$ cat src/rtl/yolo_acc_seq_pkg.sv
// yolo_acc_seq_pkg: shared types and default widths for the yolo_acc loop
// sequencer.
//   seq_state_e  sequencer FSM state encoding
//   SEQ_CNT_W    default performance counter width
//   SEQ_TILE_W   default tile count / tile index width
package yolo_acc_seq_pkg;

   localparam int SEQ_CNT_W  = 32;
   localparam int SEQ_TILE_W = 8;

   typedef enum logic [2:0] {
      S_IDLE      = 3'd0,
      S_LOAD      = 3'd1,
      S_LOAD_WAIT = 3'd2,
      S_COMP      = 3'd3,
      S_COMP_WAIT = 3'd4,
      S_DONE      = 3'd5
   } seq_state_e;

endpackage

$ cat src/rtl/yolo_acc_sat_counter.sv
// yolo_acc_sat_counter: up-counter that sticks at all-ones instead of wrapping.
//   clock  rising-edge clock
//   reset  asynchronous active-high reset, count -> 0
//   clr    synchronous clear, takes priority over en
//   en     count one cycle
//   count  current value
module yolo_acc_sat_counter #(
   parameter int W = 32
) (
   input  logic         clock,
   input  logic         reset,
   input  logic         clr,
   input  logic         en,
   output logic [W-1:0] count
);

   always_ff @(posedge clock or posedge reset) begin
      if (reset) begin
         count <= '0;
      end else if (clr) begin
         count <= '0;
      end else if (en && (count != '1)) begin
         count <= count + W'(1);
      end
   end

endmodule

$ cat src/rtl/yolo_acc_loop_sequencer.sv
// yolo_acc_loop_sequencer: runs the load loop and the compute loop nest of
// yolo_acc alternately over tile_count tiles behind an ap_ctrl_hs handshake.
//
// Ports
//   clock, reset            rising-edge clock, async active-high reset
//   ap_start/done/ready/idle upward ap_ctrl_hs handshake
//   tile_count              tiles per run, latched when a start is accepted
//   load_start/ready/done   handshake with the load loop
//   comp_start/ready/done   handshake with the compute loop
//   tile_idx                0-based index of the current tile
//   load_cycles, comp_cycles, total_cycles  per-stage cycle counters
//
// Build option: define YOLO_SEQ_PERF_CNT_EN to build the saturating cycle
// counters; without it the three counter outputs are tied to 0.
//
// state       | meaning
// ------------+-------------------------------------------------
// S_IDLE      | waiting for ap_start, ap_idle high
// S_LOAD      | load_start high, waiting for load_ready
// S_LOAD_WAIT | load accepted, waiting for load_done
// S_COMP      | comp_start high, waiting for comp_ready
// S_COMP_WAIT | compute accepted, waiting for comp_done
// S_DONE      | one-cycle ap_done/ap_ready pulse
module yolo_acc_loop_sequencer
   import yolo_acc_seq_pkg::*;
#(
   parameter int CNT_W  = SEQ_CNT_W,
   parameter int TILE_W = SEQ_TILE_W
) (
   input  logic              clock,
   input  logic              reset,
   input  logic              ap_start,
   output logic              ap_done,
   output logic              ap_ready,
   output logic              ap_idle,
   input  logic [TILE_W-1:0] tile_count,
   output logic              load_start,
   input  logic              load_ready,
   input  logic              load_done,
   output logic              comp_start,
   input  logic              comp_ready,
   input  logic              comp_done,
   output logic [TILE_W-1:0] tile_idx,
   output logic [CNT_W-1:0]  load_cycles,
   output logic [CNT_W-1:0]  comp_cycles,
   output logic [CNT_W-1:0]  total_cycles
);

   seq_state_e        state_q, state_d;
   logic [TILE_W-1:0] count_q;
   logic [TILE_W-1:0] tile_idx_q;
   logic              accept;
   logic              comp_fin;
   logic              last_tile;

   assign accept    = (state_q == S_IDLE) && ap_start;
   // done is only honoured in COMP once ready arrives with it
   assign comp_fin  = ((state_q == S_COMP) && comp_ready && comp_done) ||
                      ((state_q == S_COMP_WAIT) && comp_done);
   assign last_tile = (tile_idx_q == (count_q - TILE_W'(1)));

   always_ff @(posedge clock or posedge reset) begin
      if (reset) begin
         state_q <= S_IDLE;
      end else begin
         state_q <= state_d;
      end
   end

   always_comb begin
      state_d = state_q;
      case (state_q)
         S_IDLE: begin
            if (ap_start) begin
               state_d = (tile_count == '0) ? S_DONE : S_LOAD;
            end
         end
         S_LOAD: begin
            if (load_ready) begin
               state_d = load_done ? S_COMP : S_LOAD_WAIT;
            end
         end
         S_LOAD_WAIT: begin
            if (load_done) begin
               state_d = S_COMP;
            end
         end
         S_COMP: begin
            if (comp_ready) begin
               if (comp_done) begin
                  state_d = last_tile ? S_DONE : S_LOAD;
               end else begin
                  state_d = S_COMP_WAIT;
               end
            end
         end
         S_COMP_WAIT: begin
            if (comp_done) begin
               state_d = last_tile ? S_DONE : S_LOAD;
            end
         end
         S_DONE:  state_d = S_IDLE;
         default: state_d = S_IDLE;
      endcase
   end

   always_comb begin
      ap_idle    = (state_q == S_IDLE);
      ap_done    = (state_q == S_DONE);
      ap_ready   = (state_q == S_DONE);
      load_start = (state_q == S_LOAD);
      comp_start = (state_q == S_COMP);
   end

   // tile_idx keeps its last value after DONE until the next accepted start
   always_ff @(posedge clock or posedge reset) begin
      if (reset) begin
         count_q    <= '0;
         tile_idx_q <= '0;
      end else if (accept) begin
         count_q    <= tile_count;
         tile_idx_q <= '0;
      end else if (comp_fin && !last_tile) begin
         tile_idx_q <= tile_idx_q + TILE_W'(1);
      end
   end

   assign tile_idx = tile_idx_q;

`ifdef YOLO_SEQ_PERF_CNT_EN
   logic load_en;
   logic comp_en;
   logic total_en;

   assign load_en  = (state_q == S_LOAD) || (state_q == S_LOAD_WAIT);
   assign comp_en  = (state_q == S_COMP) || (state_q == S_COMP_WAIT);
   assign total_en = (state_q != S_IDLE);

   yolo_acc_sat_counter #(.W(CNT_W)) u_load_cnt (
      .clock (clock),
      .reset (reset),
      .clr   (accept),
      .en    (load_en),
      .count (load_cycles)
   );

   yolo_acc_sat_counter #(.W(CNT_W)) u_comp_cnt (
      .clock (clock),
      .reset (reset),
      .clr   (accept),
      .en    (comp_en),
      .count (comp_cycles)
   );

   yolo_acc_sat_counter #(.W(CNT_W)) u_total_cnt (
      .clock (clock),
      .reset (reset),
      .clr   (accept),
      .en    (total_en),
      .count (total_cycles)
   );
`else
   assign load_cycles  = '0;
   assign comp_cycles  = '0;
   assign total_cycles = '0;
`endif

endmodule

$ cat config.mk
export PLATFORM = ihp-sg13g2
export DESIGN_NAME = yolo_acc_loop_sequencer
export DESIGN_NICKNAME = d
export VERILOG_FILES = /design/src/rtl/yolo_acc_seq_pkg.sv /design/src/rtl/yolo_acc_sat_counter.sv /design/src/rtl/yolo_acc_loop_sequencer.sv
export SDC_FILE = /design/constraint.sdc
export NUM_CORES = 1
export LEC_CHECK = 0
export BUFFER_PORTS_ARGS = -buffer_cell sg13g2_buf_2
export CAP_MARGIN = 20
export CORE_MARGIN = 30
export CORE_UTILIZATION = 40
export CTS_BUF_LIST = sg13g2_buf_16
export DETAILED_ROUTE_END_ITERATION = 8
export GPL_ROUTABILITY_DRIVEN = 0
export PLACE_DENSITY = 0.78
export RECOVER_POWER = 100
export SLEW_MARGIN = 10
export SYNTH_ARGS = -nofsm -noshare
export SYNTH_HDL_FRONTEND = slang
export SYNTH_SLANG_ARGS = --single-unit
$ cat constraint.sdc
create_clock -name clock -period 1.34 [get_ports clock]
set_input_delay 0 -clock clock [delete_from_list [all_inputs] [get_ports clock]]
set_output_delay 0 -clock clock [all_outputs]
set_load 0.02 [all_outputs]
**Word level (Yosys, flattened, before mapping)**

Index checks and enable logic that the tools add are counted.

- Equal/unequal tests: 11
- Shifts and indexed selects: 0
- Muxes and demuxes: 12
- Reduce and logical (&&, ||, !) cells: 11
- Bitwise operators: 0
- Div/mod/pow operators: 0
- Add/subtract/negate cells: 2
- Magnitude comparators: 0
- $mul: 0

Operators with widths:

| kind | number |
|---|---|
| 3-bit 2-to-1 mux | 8 |
| 8-bit 2-to-1 mux | 2 |
| 3-bit case mux with 5 select lines | 1 |
| 8-bit by 1-bit adder with 8-bit output, second input constant | 1 |
| 8-bit equality test | 1 |
| 8-bit logical NOT | 1 |
| 8-bit by 1-bit subtractor with 8-bit output, second input constant | 1 |
| 3-bit by 2-bit equality test with 1-bit output, second input constant | 2 |
| 3-bit equality test, second input constant | 2 |
| 2-bit inequality test, second input constant | 3 |
| 1-bit logical AND | 5 |
| 5-bit AND reduction | 1 |
| 2-bit by 1-bit inequality test with 1-bit output, second input constant | 2 |
| 3-bit by 1-bit equality test with 1-bit output, second input constant | 1 |
| 3-bit logical NOT | 1 |
| 2-bit nonzero test | 1 |
| 1-bit logical NOT | 1 |
| 1-bit logical OR | 1 |
| 1-bit 2-to-1 mux | 1 |

- Bits in latches: 0
- Memories kept: 0
- Word-level logic and storage cells: 39
- Input port bits: 15
- Register bits: 19
- RAM bits: 0
- ROM bits: 0
- Output and inout bits: 109

**Logic depth before layout (Yosys ltp)**

Gate-level depths: netlist of run 1.

- Word-level depth: 7
- Depth in mapped cells: 8
- Mapped depth without buffers: 6

**Least setup slack after synthesis of run 1**

Ideal clock, no wire load.

- Path kind: reg2reg
- Start: reg count_q[1]
- End: reg tile_idx_q[7] (netlist: tile_idx[7])
- Required time: 1.218 ns
- Path buffers: 2
- Cell stages (with the launch flop): 9
- Setup time: 0.122 ns
- Arrival: 1.277 ns
- Setup slack: -0.059 ns
- Period minus slack after synthesis: 1.399 ns
- Cell sequence: dfrbpq_1 -> buf_8 -> nor4_2 -> and2_1 -> mux2_1 -> or2_1 -> buf_2 -> a221oi_1 -> mux2_1

- Longest elaborated chain between the ends: 5

RTL lines:

| what | RTL line | source |
|---|---|---|
| start, declared | yolo_acc_loop_sequencer.sv:50 | `logic [TILE_W-1:0] count_q;` |
| start signal, assigned | yolo_acc_loop_sequencer.sv:121 | `count_q <= tile_count;` |
| 8-bit by 1-bit subtractor with 8-bit output | yolo_acc_loop_sequencer.sv:60 | `assign last_tile = (tile_idx_q == (count_q - TILE_W'(1)));` |
| 8-bit equality test | yolo_acc_loop_sequencer.sv:60 |  |
| 1-bit logical NOT | yolo_acc_loop_sequencer.sv:123 | `end else if (comp_fin && !last_tile) begin` |
| 1-bit logical AND | yolo_acc_loop_sequencer.sv:123 |  |
| 2-bit nonzero test (no line) | -- |  |
| end signal, assigned | yolo_acc_loop_sequencer.sv:124 | `tile_idx_q <= tile_idx_q + TILE_W'(1);` |
| end, declared | yolo_acc_loop_sequencer.sv:51 | `logic [TILE_W-1:0] tile_idx_q;` |

Every way passes these cells.
A chain may end at the register's enable or synchronous reset.

**Worst setup path after layout of run 1**

- Start: reg count_q[0]
- End: reg tile_idx_q[7] (netlist: tile_idx[7])

Same word-level chain as after synthesis.

==> summary.txt, run 1 <==
Power
  • Tot Pwr: between 3 and 4 mW
  • Clock share of power: 23.9%
  • Pwr per Cell Area: around 800 nW/um^2
  • Leak Pwr: between 200 and 300 nW
  • Switch Pwr: roughly 0.96 mW
  • Comb pwr share: between 30% and 40%
  • Switching Fraction: a little under a third
  • VDD IR-drop max: ~4.2 mV
  • Reg power frac: 38.0%
  • Internal: roughly 2.1 mW

Drt
  • Final WL: between 9000 and 10000 um
  • DR WL Metal4: between 100 and 150 um
  • WL per Instance: approximately 29 um
  • Metal3 WL post-DR: 3920 um
  • Iter 0 DRT Violations: between 100 and 150
  • Total vias in the final route: between 1500 and 2000
  • DRC viols: 0
  • First-pass DRT Iterations: 4
  • DRT antenna net count: 0
  • Metal2 WL: approximately 5000 um
  • DR vias/cell: between 4 and 5

Critical path
  • Crit-path cells: nor4_2 > and2_2 > mux2_1 > or2_1 > a221oi_1 > buf_2 > mux2_1
  • Slowest stage delay, CP: around 210 ps
  • Critical path capture point type: register
  • Reg2reg end: tile_idx[7]$_DFFE_PP0P_
  • Slowest CP cell: nor4_2
  • Critical Path Start Type: register
  • Setup slack, reg-to-reg: -80 ps
  • Origin of the critical flop-to-flop path: count_q[0]$_DFFE_PP0P_
  • R2r worst-path depth: 7
  • Crit Path Category: register to register
  • Crit path arrival time: 1440 ps
  • Worst-path maximum fanout: 5
  • Most frequent CP cell: mux2_1
  • Worst Path Required: 1350 ps

Global routing
  • First-pass GRT wire length: 12500 um
  • Initial antenna violation count: 0
  • GRT Residual Overflow: 0
  • GRT Util Overall: roughly 5.5%
  • Largest net degree at the start of global routing: 9
  • Vias in the first global route: 1582

Clock network
  • Reg clk slew, reported paths: roughly 20 ps
  • H-Tree Depth: 2
  • Clock Sink Count: 19
  • Max clock buf depth: 2
  • Clock latency on the worst-skew pair: approximately 130 ps
  • Total CTS buffers: 5
  • CTS root buffer: buf_16
  • Hold buffers post-CTS: 0
  • CTS tree: built

Floorplan
  • Starting Density: between 40% and 50%
  • Tap cell count: 0
  • Die height: 148 um
  • Number of cell rows: 23
  • Die ar.: 21800 sq um
  • Core Region: between 7000 and 8000 sq um
  • Die W: 148 um
  • IO Count: between 100 and 150

Timing
  • Max-fanout violation count: 0
  • Slew headroom: between 90% and 100%
  • Max Slew Vio Count: 0
  • RSZ-0062 raised after global routing: true
  • Final Critical Period: roughly 1400 ps
  • Period utilization: 106%
  • Hold Fails Final Rpt: 0
  • Clk_skew: between 1.5 and 2 ps
  • Slew @ Worst Pin: 237 ps
  • Worst hold slack: between 70 and 80 ps
  • Finish-stage setup viols: 9
  • Fmax: 0.703 GHz
  • Final setup margin: -82.9 ps

Placement
  • DP HPWL: about 7900 um
  • Input/output buffers: 27
  • Post-DP Area: between 3000 and 4000 sq um
  • Pre-CTS setup slack: -122 ps

Cells and area
  • # diodes: 0
  • Layout area overhead: 23.9%
  • Commonest non-fill, non-tap cell in the layout: tielo
  • Most frequent cells in the layout: tielo, buf_1, buf_2
  • Finished Cell Area: around 3800 sq um
  • Layout Nets: about 330
  • Share of layout cells above drive strength 1: between 10% and 20%

Flow run
  • Max-cap viol count: 0

Synth
  • Post-synthesis sequential area ratio: 30.2%
  • Synthesized area per cell: roughly 12 sq um
  • Cells after synthesis: 249
  • Synthesized area: approximately 3000 sq um
  • Synthesized flop and latch total: 19
  • Count of cell types in the netlist: 32
  • Ys Warns: 1

Hold path
  • Worst Hold End: count_q[2]$_DFFE_PP0P_
  • Min-delay worst type: input port to register
  • Min-delay src: tile_count[2]
  • WHS Path Cells: 2

Run status
  • Status: complete, but fails checks
  • Violated checks: setup timing
## how the worst max path moves through the flow
stage	startpoint	end	slack [ps]	cells past startpoint
final	count_q[0]$_DFFE_PP0P_	tile_idx[7]$_DFFE_PP0P_	-80	7
after global routing	count_q[0]$_DFFE_PP0P_	tile_idx[3]$_DFFE_PP0P_	-160	10
after CTS	count_q[0]$_DFFE_PP0P_	tile_idx[7]$_DFFE_PP0P_	-70	7
after detailed placement	count_q[3]$_DFFE_PP0P_	tile_idx[7]$_DFFE_PP0P_	-120	6
after global placement	count_q[3]$_DFFE_PP0P_	tile_idx[7]$_DFFE_PP0P_	-50	6
after floorplan	count_q[1]$_DFFE_PP0P_	tile_idx[7]$_DFFE_PP0P_	-9	8
## sequential cells by signal, indices dropped and copies added (netlist names)
register  count
count_q       8
state_q       3
tile_idx      8
## kinds of logic after synthesis
| group | after synthesis | synth area share, % |
|---|---|---|
| mux | 14 | 8.43 |
| compound gates | 29 | 10.2 |
| simple gates | 68 | 21.6 |
| other cells | 1 | 0.236 |
| buf+inv | 112 | 26.4 |
| xor+xnor | 6 | 2.83 |
| flops | 19 | 30.2 |
## power groups by stage
stage	combinational, mW	clock (mW)	sequential [mW]
2_1_floorplan	0.823	0	1.17
3_3_place_gp	1.03	0	1.16
3_5_place_dp	1.05	0	1.17
4_1_cts	1.13	0.736	1.17
5_1_grt	1.27	0.760	1.17
6_report	1.16	0.729	1.16
## stage by stage
step / TNS [ps] / utilization [%] / cells
finish: -489 / 50.2 / 317
global route: -1220 / 50.2 / 317
CTS: -380 / 49.9 / 311
detailed placement: -610 / 45.8 / 298
global placement: -66.1 / 45.8 / 298
floorplan: -8.85 / - / 344
## repair_timing
action | CTS | global route
setup endpoints to repair | 8 | 9
setup buffers | 7 | 7
pin swaps | 5 | 8
endpoints found under the hold margin | 0 | 0
gates cloned | 0 | 0
gates resized for setup | 5 | 4
## cell usage after synthesis
| library cell | n | area share (%) |
|---|---|---|
| o21ai_1 | 5 | 1.5 |
| tielo | 1 | 0.24 |
| xnor2_1 | 5 | 2.4 |
| or2_1 | 1 | 0.29 |
| nand3b_1 | 1 | 0.41 |
| inv_1 | 10 | 1.8 |
| dfrbpq_1 | 19 | 30 |
| nor3_2 | 1 | 0.53 |
| and3_1 | 2 | 0.83 |
| buf_8 | 1 | 0.77 |
| nor3_1 | 8 | 2.4 |
| nor2b_1 | 10 | 2.9 |
| mux2_2 | 3 | 1.9 |
| xor2_1 | 1 | 0.47 |
| mux2_1 | 11 | 6.5 |
| a221oi_1 | 4 | 1.9 |
| nand4_1 | 9 | 3.2 |
| a22oi_1 | 7 | 2.5 |
| and2_1 | 7 | 2.1 |
| nor4_1 | 3 | 1.1 |
| nand3_1 | 5 | 1.5 |
| nor2_1 | 5 | 1.2 |
| and4_2 | 1 | 0.53 |
| buf_1 | 100 | 24 |
| or4_2 | 1 | 0.53 |
| buf_2 | 1 | 0.29 |
| a21oi_1 | 8 | 2.4 |
| nand2b_1 | 2 | 0.59 |
| or3_1 | 2 | 0.83 |
| a21o_1 | 5 | 2.1 |
| nand2_1 | 9 | 2.1 |
| nor4_2 | 1 | 0.71 |
## critical path: cells and delay by family (launching register included)
| family | cells | cell delay (ps) |
|---|---|---|
| muxes | 2 | 340 |
| and+or+nand+nor | 3 | 520 |
| AOI/OAI and AO/OA | 1 | 130 |
| buffers and inverters | 1 | 130 |
| DFF | 1 | 200 |
## routing by layer
layer	GRT usage, %	vias to the layer above	part of all wire (%)
Metal1	-	806	-
Metal5	0	-	0
Metal4	0	0	1.6
Metal3	8.60	29	43
Metal2	14.0	673	55
## layout make-up
cell class | instances | area (sq um)
clock buffers | 5 | 227
repair buffers | 69 | 548
clock inverters | 1 | 5.44
multi-input cells | 117 | 1350
fillers | 462 | 3780
flip-flops and latches | 19 | 936
inverters | 10 | 54.4
tie cells | 96 | 697
No activity file was read; power rests on OpenSTA's default activity.
==> run 2: changes to the inputs <==
--- a/config.mk
+++ b/config.mk
@@ -7,12 +7,13 @@
 export LEC_CHECK = 0
 export BUFFER_PORTS_ARGS = -buffer_cell sg13g2_buf_2
 export CAP_MARGIN = 20
-export CORE_MARGIN = 30
+export CORE_MARGIN = 22
 export CORE_UTILIZATION = 40
 export CTS_BUF_LIST = sg13g2_buf_16
 export DETAILED_ROUTE_END_ITERATION = 8
 export GPL_ROUTABILITY_DRIVEN = 0
-export PLACE_DENSITY = 0.78
+export MAX_ROUTING_LAYER = Metal4
+export PLACE_DENSITY = 0.77
 export RECOVER_POWER = 100
 export SLEW_MARGIN = 10
 export SYNTH_ARGS = -nofsm -noshare
==> run 2 against run 1 <==
Net effect:
- the run still ends with setup timing unresolved
- cell area down 1.2%
- combinational power about the same
- non-clock buffer count down 12
- cell count down 3.2%
- first-iteration DRC count down 10%
- sequential power about the same
- core utilization down 0.60 points
- global-route usage up 3.0 points
- critical path type unchanged
- critical endpoint unchanged
- largest power group unchanged
- highest routed layer unchanged
==> summary.txt, run 2 (same netlist as run 1, synthesis figures left out) <==
Run status
  • Status: complete, but fails checks
  • Violated checks: setup timing

Global routing
  • GRT Residual Overflow: 0
  • Largest net degree at the start of global routing: 9
  • Vias in the first global route: ~1600
  • Initial antenna violation count: 0
  • First-pass GRT wire length: 11300 um
  • GRT Util Overall: under 10%

Timing
  • Max Slew Vio Count: 0
  • RSZ-0062 raised after global routing: true
  • Clk_skew: 1.42 ps
  • Slew @ Worst Pin: ~220 ps
  • Final setup margin: -34.3 ps
  • Slew headroom: between 90% and 100%
  • Max-fanout violation count: 0
  • Final Critical Period: roughly 1400 ps
  • Finish-stage setup viols: 3
  • Fmax: just over 0.7 GHz
  • Period utilization: 103%
  • Hold Fails Final Rpt: 0

Cells and area
  • Share of layout cells above drive strength 1: between 10% and 20%
  • Commonest non-fill, non-tap cell in the layout: tielo
  • Finished Cell Area: 3770 sq um
  • # diodes: 0
  • Layout Nets: 321
  • Fillers: approximately 460
  • Layout area overhead: 22.4%
  • Most frequent cells in the layout: tielo, buf_1, buf_2

Hold path
  • Min-delay src: tile_count[2]
  • Min-delay worst type: input port to register

Critical path
  • Critical Path Source: count_q[0]$_DFFE_PP0P_
  • Crit Path Category: register to register
  • Slowest stage delay, CP: ~210 ps
  • Slowest CP cell: mux2_1
  • Origin of the critical flop-to-flop path: count_q[0]$_DFFE_PP0P_
  • Worst Path Required: 1350 ps
  • Most frequent CP cell: mux2_1
  • Worst-path maximum fanout: 5
  • Critical Path Start Type: register
  • Critical path capture point type: register
  • Crit path arrival time: around 1400 ps
  • Crit-path cells: nor4_2 > and2_1 > mux2_1 > or2_1 > a221oi_1 > mux2_1

Placement
  • Input/output buffers: 27
  • DP HPWL: about 6700 um
  • Pre-CTS setup slack: -22.6 ps
  • Post-DP Area: ~3400 sq um

Clock network
  • Hold buffers post-CTS: 0
  • CTS root buffer: buf_16
  • CTS tree: built
  • Total CTS buffers: 5
  • H-Tree Depth: 2
  • Clock Sink Count: 19
  • Max clock buf depth: 2
  • Reg clk slew, reported paths: 20 ps
  • Clock latency on the worst-skew pair: 130 ps

Floorplan
  • Core Region: between 7000 and 8000 sq um
  • Tap cell count: 0
  • Die height: around 130 um
  • Number of cell rows: 23
  • Starting Density: about two fifths
  • IO Count: 124
  • Die ar.: approximately 17000 sq um
  • Die W: 132 um

Drt
  • Iter 0 DRT Violations: between 100 and 150
  • Total vias in the final route: about 1500
  • DR vias/cell: approximately 4.9
  • WL per Instance: approximately 26 um
  • Final WL: between 7000 and 8000 um
  • DRC viols: 0
  • DRT antenna net count: 0
  • First-pass DRT Iterations: 4

Flow run
  • Max-cap viol count: 0

Power
  • VDD IR-drop max: between 3 and 4 mV
  • Pwr per Cell Area: approximately 800 nW/um^2
  • Leak Pwr: about 260 nW
-- run 2: area by class of cell --
class	count	area [sq um]	share of cell area (%)
tie	96	697	18.5
multi-input combinational	117	1360	36.2
timing repair buffer	57	474	12.6
sequential	19	938	24.9
inverter	10	54.4	1.44
clock buffer	5	227	6.02
clock inverter	3	16.3	0.433
-- run 2: stage by stage --
stage | hold slack, ps | TNS (ps) | utilization (%) | cells | power, mW
2_1_floorplan | 128 | -8.85 | - | 344 | 1.99
3_3_place_gp | 204 | 0 | 45.4 | 293 | 2.17
3_5_place_dp | 207 | -24.4 | 45.4 | 293 | 2.19
4_1_cts | 55.1 | 0 | 49.2 | 306 | 2.99
5_1_grt | 61.8 | -693 | 49.6 | 307 | 3.19
6_report | 70.3 | -81.9 | 49.6 | 307 | 3.05
-- run 2: timing repair --
action                                 4_1_cts  5_1_grt
endpoints found under the hold margin        0        0
setup endpoints to repair                    6        9
gates resized for setup                      1       10
pin swaps                                    3        5
setup buffers                                5        2
cloned                                       0        0
-- run 2: per-layer routing --
metal   vias up  wire [um]  track usage (%)
Metal5        -          0                -
Metal4        0        140                0
Metal3       40       3510             9.44
Metal2      679       4250             15.8
Metal1      782          -                -
-- run 2: worst max-delay path: cells and delay by family, from the launching register on --
family	cells	cell delay [ps]
and+or+nand+nor	3	470
DFF	1	200
muxes	2	390
AOI/OAI and AO/OA	1	200
-- run 2: final timing paths --
| kind | end | slack, ps | depth (start not counted) |
|---|---|---|---|
| min in group asynchronous | tile_idx[5]$_DFFE_PP0P_ | 230 | 2 |
| worst min register to register | state_q[1]$_DFFE_PP0P_ | 330 | 1 |
| max in group asynchronous | count_q[5]$_DFFE_PP0P_ | 820 | 3 |
| worst max-delay path | tile_idx[7]$_DFFE_PP0P_ | -30 | 6 |
| worst max register to register | tile_idx[7]$_DFFE_PP0P_ | -30 | 6 |
| worst min-delay path | count_q[2]$_DFFE_PP0P_ | 70 | 2 |
-- run 2: where the power goes --
group	internal, mW	switching, mW
logic	0.499	0.630
registers	1.04	0.134
clock network	0.549	0.197
total	2.09	0.961
==> run 3: changes to the inputs <==
--- a/config.mk
+++ b/config.mk
@@ -12,6 +12,7 @@
 export CTS_BUF_LIST = sg13g2_buf_16
 export DETAILED_ROUTE_END_ITERATION = 8
 export GPL_ROUTABILITY_DRIVEN = 0
+export HOLD_SLACK_MARGIN = 0.12
 export MAX_ROUTING_LAYER = Metal4
 export PLACE_DENSITY = 0.77
 export RECOVER_POWER = 100
==> run 3 against run 2 <==
Net effect:
- the flow still finishes with violations (setup timing)
- non-clock buffer count grew 9
- sequential power barely moved
- maximum frequency is 0.60% higher
- clock skew about the same
- via count rose by 4.4%
- critical path type unchanged
- largest power group unchanged
==> summary.txt, run 3 (same netlist as run 1, synthesis figures left out) <==
Run status
  • Status: complete, but fails checks
  • Violated checks: setup timing

Power
  • Switch Pwr: between 0.9 and 1 mW
  • Switching Fraction: 31.5%
  • Comb pwr share: a little under two fifths
  • Pwr per Cell Area: about 780 nW/um^2
  • Leak Pwr: approximately 250 nW
  • Internal: 2.10 mW
  • VDD IR-drop max: 3.04 mV
  • Reg power frac: a little under two fifths
  • Clock share of power: 24.4%

Floorplan
  • Tap cell count: 0
  • Core Region: 7600 sq um
  • IO Count: around 120
  • Number of cell rows: 23
  • Die height: roughly 130 um
  • Starting Density: approximately two fifths
  • Die ar.: ~17000 sq um
  • Die W: about 130 um

Drt
  • Iter 0 DRT Violations: between 100 and 150
  • First-pass DRT Iterations: 4
  • DRC viols: 0
  • Total vias in the final route: around 1600
  • Final WL: between 8000 and 9000 um
  • Metal3 WL post-DR: 3590 um
  • DR vias/cell: 4.96
  • DR WL Metal4: 373 um
  • DRT antenna net count: 0
  • WL per Instance: 26.2 um
  • Metal2 WL: ~4300 um

Timing
  • Slew headroom: between 90 and 100%
  • Finish-stage setup viols: 3
  • Period utilization: 102%
  • Fmax: 0.732 GHz
  • Max Slew Vio Count: 0
  • Max-fanout violation count: 0
  • Hold Fails Final Rpt: 0
  • Slew @ Worst Pin: 240 ps
  • Final Critical Period: between 1000 and 1500 ps
  • RSZ-0062 raised after global routing: true
  • Clk_skew: 1.16 ps
  • Final setup margin: -26.1 ps

Critical path
  • Slowest CP cell: dfrbpq_2
  • Slowest stage delay, CP: roughly 200 ps
  • Setup crit end: tile_idx[6]$_DFFE_PP0P_
  • Most frequent CP cell: mux2_1
  • R2r worst-path depth: 8
  • Critical Path Start Type: register
  • Crit path arrival time: 1380 ps
  • Crit Path Category: register to register
  • Reg2reg end: tile_idx[6]$_DFFE_PP0P_
  • Crit. path cell count: 8
  • Kind of cell adding the most delay to the critical path: simple AND/OR/NAND/NOR gates
  • Critical Path Source: count_q[0]$_DFFE_PP0P_
  • Crit-path cells: nor4_2 > and2_1 > mux2_1 > or2_1 > buf_2 > buf_8 > a21oi_2 > mux2_1
  • Worst path buffer plus inverter count: 2
  • Worst-path maximum fanout: 7
  • Worst Path Required: ~1400 ps
  • Critical path capture point type: register
  • Origin of the critical flop-to-flop path: count_q[0]$_DFFE_PP0P_
  • Setup slack, reg-to-reg: -30 ps

Clock network
  • Clock Sink Count: 19
  • Total CTS buffers: 5
  • Clock latency on the worst-skew pair: 130 ps
  • H-Tree Depth: 2
  • CTS root buffer: buf_16
  • Reg clk slew, reported paths: 20 ps
  • CTS tree: built
  • Max clock buf depth: 2

Global routing
  • Largest net degree at the start of global routing: 9
  • Initial antenna violation count: 0
  • GRT Util Overall: 8.90%
  • Vias in the first global route: 1625
  • First-pass GRT wire length: about 12000 um
  • GRT Residual Overflow: 0

Placement
  • Input/output buffers: 27
  • Post-DP Area: 3450 sq um
  • DP HPWL: around 6700 um
  • Pre-CTS setup slack: -22.6 ps

Cells and area
  • Layout area overhead: 27.3%
  • Commonest non-fill, non-tap cell in the layout: tielo
  • Share of layout cells above drive strength 1: a little over an eighth
  • Fillers: 443
  • # diodes: 0
  • Layout Nets: 330
  • Most frequent cells in the layout: tielo, buf_1, buf_2
  • Finished Cell Area: 3920 sq um

Flow run
  • Max-cap viol count: 0

Hold path
  • WHS Path Cells: 4
  • Min-delay worst type: input port to register
[run 3: metal layers]
| metal | share of wire, % | up-vias | GRT usage, % |
|---|---|---|---|
| Metal5 | 0 | - | - |
| Metal4 | 4.5 | 0 | 0.161 |
| Metal3 | 43 | 60 | 9.70 |
| Metal2 | 52 | 703 | 16.6 |
| Metal1 | - | 804 | - |
[run 3: timing repair]
| action | in CTS | in global routing |
|---|---|---|
| hold endpoints to repair | 11 | 0 |
| setup buffers | 5 | 2 |
| pin swaps | 3 | 5 |
| gates cloned | 0 | 0 |
| hold buffers | 9 | 0 |
| setup endpoints to repair | 6 | 9 |
| resized for setup | 1 | 11 |
[run 3: metrics by stage]
stage	power, mW	TNS [ps]	hold WS (ps)	utilization, %	cells
after floorplan	1.99	-8.85	128	-	344
after global placement	2.17	0	204	45.4	293
after detailed placement	2.19	-24.4	207	45.4	293
after CTS	3.01	0	120	51.1	315
after global routing	3.22	-720	146	51.6	316
final	3.07	-63.7	131	51.6	316
[run 3: layout make-up]
class	instances	area [sq um]	area share, %
repair buffers	66	626	16.0
multi-input cells	117	1360	34.8
clock buffers	5	227	5.78
inverters	10	54.4	1.39
clock inverters	3	16.3	0.416
tie cells	96	697	17.8
flip-flops and latches	19	938	23.9
[run 3: worst register-to-register path, stage by stage, from the launching register on]
cell      delay (ps)
dfrbpq_2         200
nor4_2           190
and2_1           150
mux2_1           180
or2_1            120
buf_2             90
buf_8             80
a21oi_2           70
mux2_1           170
[run 3: worst min path at each step]
stage / start / end / slack [ps]
after global routing: comp_ready / state_q[0]$_DFFE_PP0P_ / 150
final: comp_ready / state_q[0]$_DFFE_PP0P_ / 130
after CTS: comp_ready / state_q[0]$_DFFE_PP0P_ / 120
after floorplan: load_ready / state_q[1]$_DFFE_PP0P_ / 130
after detailed placement: tile_count[2] / count_q[2]$_DFFE_PP0P_ / 210
after global placement: tile_count[4] / count_q[4]$_DFFE_PP0P_ / 200
[run 3: power by group through the flow]
| stage | sequential (mW) | combinational, mW | clock [mW] |
|---|---|---|---|
| 3_5_place_dp | 1.18 | 1.01 | 0 |
| 4_1_cts | 1.16 | 1.09 | 0.755 |
| 3_3_place_gp | 1.17 | 1.00 | 0 |
| 5_1_grt | 1.19 | 1.25 | 0.779 |
| 2_1_floorplan | 1.17 | 0.823 | 0 |
| 6_report | 1.17 | 1.15 | 0.747 |
